==> src/rtl/jk_counter_pkg.sv <==
// rtl/jk_counter_pkg.sv - JK drive codes and parameter legality check for jk_mod_counter
package jk_counter_pkg;

  // {j,k} pairs: hold=00, clear=01, set=10, toggle=11
  typedef enum logic [1:0] {
    JK_HOLD = 2'b00,
    JK_CLR  = 2'b01,
    JK_SET  = 2'b10,
    JK_TGL  = 2'b11
  } jk_code_t;

  localparam int WIDTH_MIN = 1;
  localparam int WIDTH_MAX = 16;
  localparam int MODULUS_MIN = 2;

  function automatic bit params_ok(input int width, input int modulus);
    if (width < WIDTH_MIN || width > WIDTH_MAX) return 1'b0;
    if (modulus < MODULUS_MIN) return 1'b0;
    if (modulus > (1 << width)) return 1'b0;
    return 1'b1;
  endfunction

endpackage

==> src/rtl/jk_cell.sv <==
// rtl/jk_cell.sv - single JK flip-flop with asynchronous active-low reset
module jk_cell (
  input  logic clk,
  input  logic reset,
  input  logic j,
  input  logic k,
  output logic q,
  output logic q_n
);

  always_ff @(posedge clk or negedge reset) begin
    if (!reset) begin
      q <= 1'b0;
    end else begin
      case ({j, k})
        2'b01:   q <= 1'b0;
        2'b10:   q <= 1'b1;
        2'b11:   q <= ~q;
        default: q <= q;
      endcase
    end
  end

  assign q_n = ~q;

endmodule

==> src/rtl/jk_mod_counter.sv <==
// rtl/jk_mod_counter.sv - modulo up/down counter built from JK cells, with clear, clamped load and wrap pulse
module jk_mod_counter
  import jk_counter_pkg::*;
#(
  parameter int WIDTH   = 4,
  parameter int MODULUS = 10
) (
  input  logic             clk,
  input  logic             reset,
  input  logic             clr,
  input  logic             load,
  input  logic [WIDTH-1:0] load_val,
  input  logic             en,
  input  logic             up,
  output logic [WIDTH-1:0] q,
  output logic [WIDTH-1:0] q_n,
  output logic             carry
);

  if (!params_ok(WIDTH, MODULUS)) begin : g_param_check
    $error("jk_mod_counter: illegal WIDTH=%0d / MODULUS=%0d", WIDTH, MODULUS);
  end

  localparam logic [WIDTH-1:0] Q_MAX = WIDTH'(MODULUS - 1);

  logic [WIDTH-1:0] target;
  logic             wrap;
  jk_code_t         code [WIDTH];

  always_comb begin
    target = q;
    wrap   = 1'b0;
    if (clr) begin
      target = '0;
    end else if (load) begin
      target = (32'(load_val) >= 32'(MODULUS)) ? Q_MAX : load_val;
    end else if (en) begin
      if (up) begin
        if (q == Q_MAX) begin
          target = '0;
          wrap   = 1'b1;
        end else begin
          target = q + WIDTH'(1);
        end
      end else begin
        if (q == '0) begin
          target = Q_MAX;
          wrap   = 1'b1;
        end else begin
          target = q - WIDTH'(1);
        end
      end
    end
  end

  // Clear/load force every bit explicitly; counting only toggles the bits that change.
  always_comb begin
    for (int i = 0; i < WIDTH; i++) begin
      code[i] = JK_HOLD;
      if (clr || load) begin
        code[i] = target[i] ? JK_SET : JK_CLR;
      end else if (target[i] ^ q[i]) begin
        code[i] = JK_TGL;
      end
    end
  end

  for (genvar g = 0; g < WIDTH; g++) begin : g_bit
    jk_cell u_cell (
      .clk   (clk),
      .reset (reset),
      .j     (code[g][1]),
      .k     (code[g][0]),
      .q     (q[g]),
      .q_n   (q_n[g])
    );
  end

  always_ff @(posedge clk or negedge reset) begin
    if (!reset) begin
      carry <= 1'b0;
    end else begin
      carry <= wrap;
    end
  end

endmodule
==> config.mk <==
export PLATFORM = asap7
export DESIGN_NAME = jk_mod_counter
export DESIGN_NICKNAME = d
export VERILOG_FILES = /design/src/rtl/jk_counter_pkg.sv /design/src/rtl/jk_cell.sv /design/src/rtl/jk_mod_counter.sv
export SDC_FILE = /design/constraint.sdc
export NUM_CORES = 1
export LEC_CHECK = 0
export ABC_CLOCK_PERIOD_IN_PS = 930
export BUFFER_PORTS_ARGS = -buffer_cell BUFx3_ASAP7_75t_R
export CAP_MARGIN = 30
export CORE_AREA = 1 1 5.1 5.3
export CORNER = WC
export CTS_BUF_LIST = BUFx8_ASAP7_75t_R
export DETAILED_ROUTE_END_ITERATION = 10
export DIE_AREA = 0 0 6.1 6.3
export PLACE_DENSITY = 0.78
export SYNTH_ARGS = -nofsm -noshare
export SYNTH_HDL_FRONTEND = slang
export SYNTH_HIERARCHICAL = 1
export SYNTH_MINIMUM_KEEP_SIZE = 0
export SYNTH_SLANG_ARGS = --single-unit
==> constraint.sdc <==
# times in ps, capacitances in fF
create_clock -name clk -period 930 [get_ports clk]
set_input_delay 186 -clock clk [delete_from_list [all_inputs] [get_ports clk]]
set_output_delay 186 -clock clk [all_outputs]
set_load 1 [all_outputs]
==> Word level (Yosys, flattened, before mapping) <==
Index checks and enable logic that the tools add are counted.
Widths: inputs -> output; s select.
{ "classes": {"add_sub_neg": 2, "order_cmp": 1, "n_eq_ne": 13, "mux": 29, "bitwise_logic": 8, "reduce_logical": 6} }
{ "op_table": {"columns": ["cell", "count"], "rows": [
  ["$mux 4", 7],
  ["$mux 2", 12],
  ["$eq 2x2->1 const B", 8],
  ["$pmux 1 s3", 4],
  ["$reduce_bool 3->1", 4],
  ["$eq 2x1->1 const B", 4],
  ["$mux 1", 6],
  ["$add 4x1->4 const B", 1],
  ["$eq 4x4->1 const B", 1],
  ["$ge 4x4->1 const B", 1],
  ["$logic_not 4->1", 1],
  ["$not 1->1", 4],
  ["$sub 4x1->4 const B", 1],
  ["$xor 1x1->1", 4],
  ["$logic_or 1x1->1", 1]
]} }
{ "totals": {"regBits": 5, "inputBits": 10, "out_inout_bits": 9, "wordCells": 64} }

==> Logic depth before layout (Yosys ltp) <==
{ "depth": {"word_depth": 11, "depth_mapped": 8, "depth_no_buf": 7} }

==> Hierarchy <==
Netlist, hierarchy kept.
{ "modules_own_cells": {"columns": ["mod", "n_inst", "cells_each", "area_each_um2", "seq_area_each_um2"], "rows": [
  ["jk_mod_counter", 1, 60, 5.497, 0.379],
  ["jk_cell", 4, 5, 0.656, 0.379]
]} }

==> Worst setup path before layout <==
OpenSTA, ideal clock, no wires.
{ "synth_timing": {"kind": "input port to flip-flop", "from": "input up", "to": "register g_bit[3].u_cell.q", "setup_ps": 12.3, "arrival_time_ps": 477.2, "required_time_ps": 917.7, "path_slack_ps": 440.5, "stages": 7, "n_path_buf": 1, "path_cell_list": "BUFx6f > OR4x1 > OA211x2 > OR4x1 > NAND2x1 > NOR2x1 > AO21x2"} }
{ "synth_lines": {"columns": ["item", "line", "rtl"], "rows": [
  ["from (decl)", "jk_mod_counter.sv:14", "input logic up,"],
  ["to (signal assigned)", "jk_cell.sv:18", "2'b11: q <= ~q;"],
  ["to (signal assigned)", "jk_cell.sv:19", "default: q <= q;"],
  ["to (decl)", "jk_cell.sv:7", "output logic q,"]
]} }

==> Worst setup path in the final report <==
{ "layout_timing": {"from": "register g_bit[0].u_cell.q", "to": "output q[0]"} }
{ "layout_lines": {"columns": ["item", "line", "rtl"], "rows": [
  ["from (decl)", "jk_cell.sv:7", null],
  ["from (signal assigned)", "jk_cell.sv:18", null],
  ["from (signal assigned)", "jk_cell.sv:19", null],
  ["to (decl)", "jk_mod_counter.sv:15", "output logic [WIDTH-1:0] q,"]
]} }
No word-level cell between the ends.

==> metrics list <==
- Result of the run: finished, final reports clean
* Final setup skew: about 0.86 ps
- Setup-violating endpoint count in the final report: 0
- Entering global routing, the biggest net connects 10 pins.
- HPWL after detailed placement: between 100 and 150 µm
- Most utilized layer in the global route result: M3
* Worst path top cell family by delay: buffers and inverters
- Horizontal die dimension: 6.10 µm
* Number of hold-repair buffers added at the cts stage: 0
* Final standard cell area without fillers: between 10 and 15 µm²
- The critical path runs through a total of 2 cells.
- Core footprint: roughly 16 µm²
- Final-report hold violation count: 0
* Number of antenna-violating nets in the routed design: 0
- Yosys printed 36 warnings.
* Vias after detailed routing: roughly 700
- Global-route M3 utilization: a little over a tenth
- Overflow left after global routing: 0
- Of the synthesized area, sequential elements account for between 20% and 30%.
* Crit path setup slack, layout: approximately 460 ps
- Wire segments on M4 add up to 18 µm in the final route.
- Number of top-level pins: 19
- Counting cells, the worst reg-to-reg path comes to 7.
- The die covers just under 40 µm².
* Non-filler instance count after layout: 128
- For this run, design rule violations remaining after detail routing come to 0.
* Leakage dissipation: about 120 nW
* Post-CTS Setup Bufs: 0
- Crit Path Max Fanout: 9
- In this run, the number of DRC markers left after iteration 0 of detailed routing was 8.
* Power density over the cells: about 2200 mW/mm²
- Average cell area after synthesis: around 0.10 µm²
* Number of H-tree levels: 1
- The clock passes through at most 2 buffers.
* M4 Track Usage GR: 2.98%
- Initial Util: 49.5%
- The net count of the finished layout is between 100 and 150.
- 0 antenna diodes ended up in the layout.
* Clock tree from TritonCTS: built
- After detailed routing, the average wire length per cell comes to around 1.2 µm.
* Fraction of layout cells with a size suffix above 1: 36.7%
- Max Transition Viols Final: 0
- CTS Root Cell: BUFx8
* Number of unique standard cell types used by synthesis: 25
- Post-DP Area: around 10 µm²
- Min cycle time layout: 472 ps
* Height of the die: 6.30 µm
- Layout Area Growth over Synthesis: 32.5%
- Via count of the first global-routing pass: roughly 740
* Library cell contributing the largest single delay on the critical path: DFFASRHQNx1
* Port Buffer Count: 18
- Total global routing track utilization: around 5.4%
* Number of storage elements in the synthesis netlist: 5
- The worst setup path is launched from a register.
- Timing analysis after detailed placement gives a worst setup slack of about 420 ps.
- The first global-routing pass estimated 263 µm of wire.
- Endpoint arrival time on the critical path: 286 ps
* CP Capture Type: output port
- Routability congestion estimate from global placement: 0.469
- STA puts the critical path data required time at 744 ps.
- The worst pin sits at a relative slew slack of roughly 66%.
- Insertion delay to the later sink of the worst-skew pair: approximately 58 ps
* Clock buffers created by TritonCTS: 3
- The tightest min-delay check is of the input pin to asynchronous set/reset pin type.
* Buf+Inv Stages, Crit Path: 2
- Length of routed M3 wiring: around 74 µm
- Number of inserted filler cells in the final layout: approximately 100
- Total power: around 0.024 mW
* # rows: 15
* M2 track demand over resource: between 8 and 9%
* Share of the cycle needed by the critical path after routing: 50.8%
- Total clock sinks: 5
* Post-Synthesis Net Count: 90
- The tool flagged a number of max-cap violations equal to 0.
- Register clock-pin slew on the reported worst setup and hold paths: approximately 14 ps
* Worst Tran Pin Value: 110 ps
- Max Freq: 2.12 GHz
- Critical setup path kind: register to output port
- The largest single stage delay on the critical path is about 110 ps.
- Unrepaired setup endpoints after global routing: false
- DR vias/cell: around 5.6
- VDD IR max: just over 800 µV
- For this block, wires on M2 add up to about 48 µm.
- Including well taps, the total number of placed cells is roughly 120.
- Number of cells upsized or downsized after cts: 0
- Summed instance area of the synthesized netlist: approximately 8.1 µm²
- Total detailed-routing wirelength: about 150 µm
* Number of detailed-route iterations in the first pass: 2
- Instance count of the mapped netlist: 80
- After routing, the total negative slack on setup checks comes to 0 ps.
- Critical-path cell list: INVx1 > BUFx3
-- report_power, final --
group          leakage, nW  internal [mW]  total (mW)  switching [mW]
combinational         97.1        0.00453     0.00859         0.00396
sequential            10.1        0.00397     0.00452        0.000542
clock                 10.3        0.00866      0.0109         0.00223
total                  117         0.0172      0.0240         0.00673
-- cells in the mapped netlist --
cell type | count | area share [%]
BUFx3 | 1 | 1.1
AND3x1 | 6 | 6.5
AND4x1 | 2 | 2.5
NOR2x1 | 6 | 6.5
XOR2x2 | 1 | 2.0
AOI211x1 | 1 | 2.2
AO21x2 | 4 | 5.0
TIEHIx1 | 5 | 2.7
OAI21x1 | 1 | 1.4
OR4x1 | 2 | 2.5
OR3x1 | 2 | 2.2
INVx1 | 17 | 9.2
XNOR2x2 | 1 | 2.0
OA211x2 | 2 | 2.9
AO21x1 | 5 | 5.4
AO221x1 | 1 | 1.8
AND5x1 | 1 | 1.4
OA21x2 | 3 | 3.8
DFFASRHQNx1 | 5 | 23
BUFx2 | 2 | 1.8
BUFx6f | 1 | 1.8
AND2x2 | 3 | 3.2
AOI21x1 | 1 | 1.4
NAND2x1 | 6 | 6.5
OR2x2 | 1 | 1.1
-- metal layers --
metal  share of wire [%]  vias up
M7                     0        -
M6                     0        0
M5                   7.2        0
M4                    12       14
M3                    49       42
M2                    32      374
M1                     -      286
-- metrics by stage --
step | hold slack [ps] | utilization, %
3_5_place_dp | 128 | 62.1
2_1_floorplan | 129 | -
4_1_cts | 119 | 65.6
3_3_place_gp | 126 | 62.1
5_1_grt | 119 | 65.6
6_report | 119 | 65.6
-- cells by family after synthesis --
| group | share of synthesized area [%] |
|---|---|
| buffers and inverters | 13.8 |
| XOR/XNOR | 3.95 |
| AND/OR/NAND/NOR | 32.3 |
| other | 2.69 |
| flip-flops | 23.3 |
| AO/OA/AOI/OAI | 23.9 |
-- final cells by class --
| class | instances | area (µm²) | area share, % |
|---|---|---|---|
| sequential | 5 | 1.90 | 17.6 |
| clock inverter | 1 | 0.0437 | 0.407 |
| multi-input combinational | 49 | 4.88 | 45.4 |
| tie | 5 | 0.219 | 2.03 |
| inverter | 17 | 0.744 | 6.91 |
| tap | 30 | 0.875 | 8.13 |
| clock buffer | 3 | 0.525 | 4.88 |
| timing repair buffer | 18 | 1.57 | 14.6 |
-- sequential cells by signal, summed over array words and instances, names as in the netlist --
signal and flops:
carry 1, g_bit.u_cell/q 4
-- worst reg2reg max path, stage delays in order (launching register included) --
cell and delay [ps]:
DFFASRHQNx1 102, INVx1 62, OR4x1 69, OA211x2 56
OR4x1 70, NAND2x1 28, NOR2x1 17, AO21x2 40
-- cell usage in the layout, fill, tap and decap left out, types with 3 or more instances in the layout --
cell type,Yosys,final
NOR2x1,6,6
INVx1,17,18
AO21x1,5,5
DFFASRHQNx1,5,5
AO21x2,4,4
OA21x2,3,3
BUFx8,0,3
AND3x1,6,6
AND2x2,3,3
BUFx3,1,18
NAND2x1,6,6
TIEHIx1,5,5
-- path summary, 6_finish.rpt --
path,from,to,slack (ps)
worst max-delay path,g_bit[0].u_cell/q,q[0],458
worst min-delay path,reset,g_bit[2].u_cell/q,119
worst max register to register,g_bit[0].u_cell/q,g_bit[3].u_cell/q,478
worst min register to register,g_bit[3].u_cell/q,g_bit[3].u_cell/q,128
max in group asynchronous,reset,g_bit[0].u_cell/q,799
min in group clk,g_bit[3].u_cell/q,g_bit[3].u_cell/q,128
No activity file was read; power rests on OpenSTA's default activity.
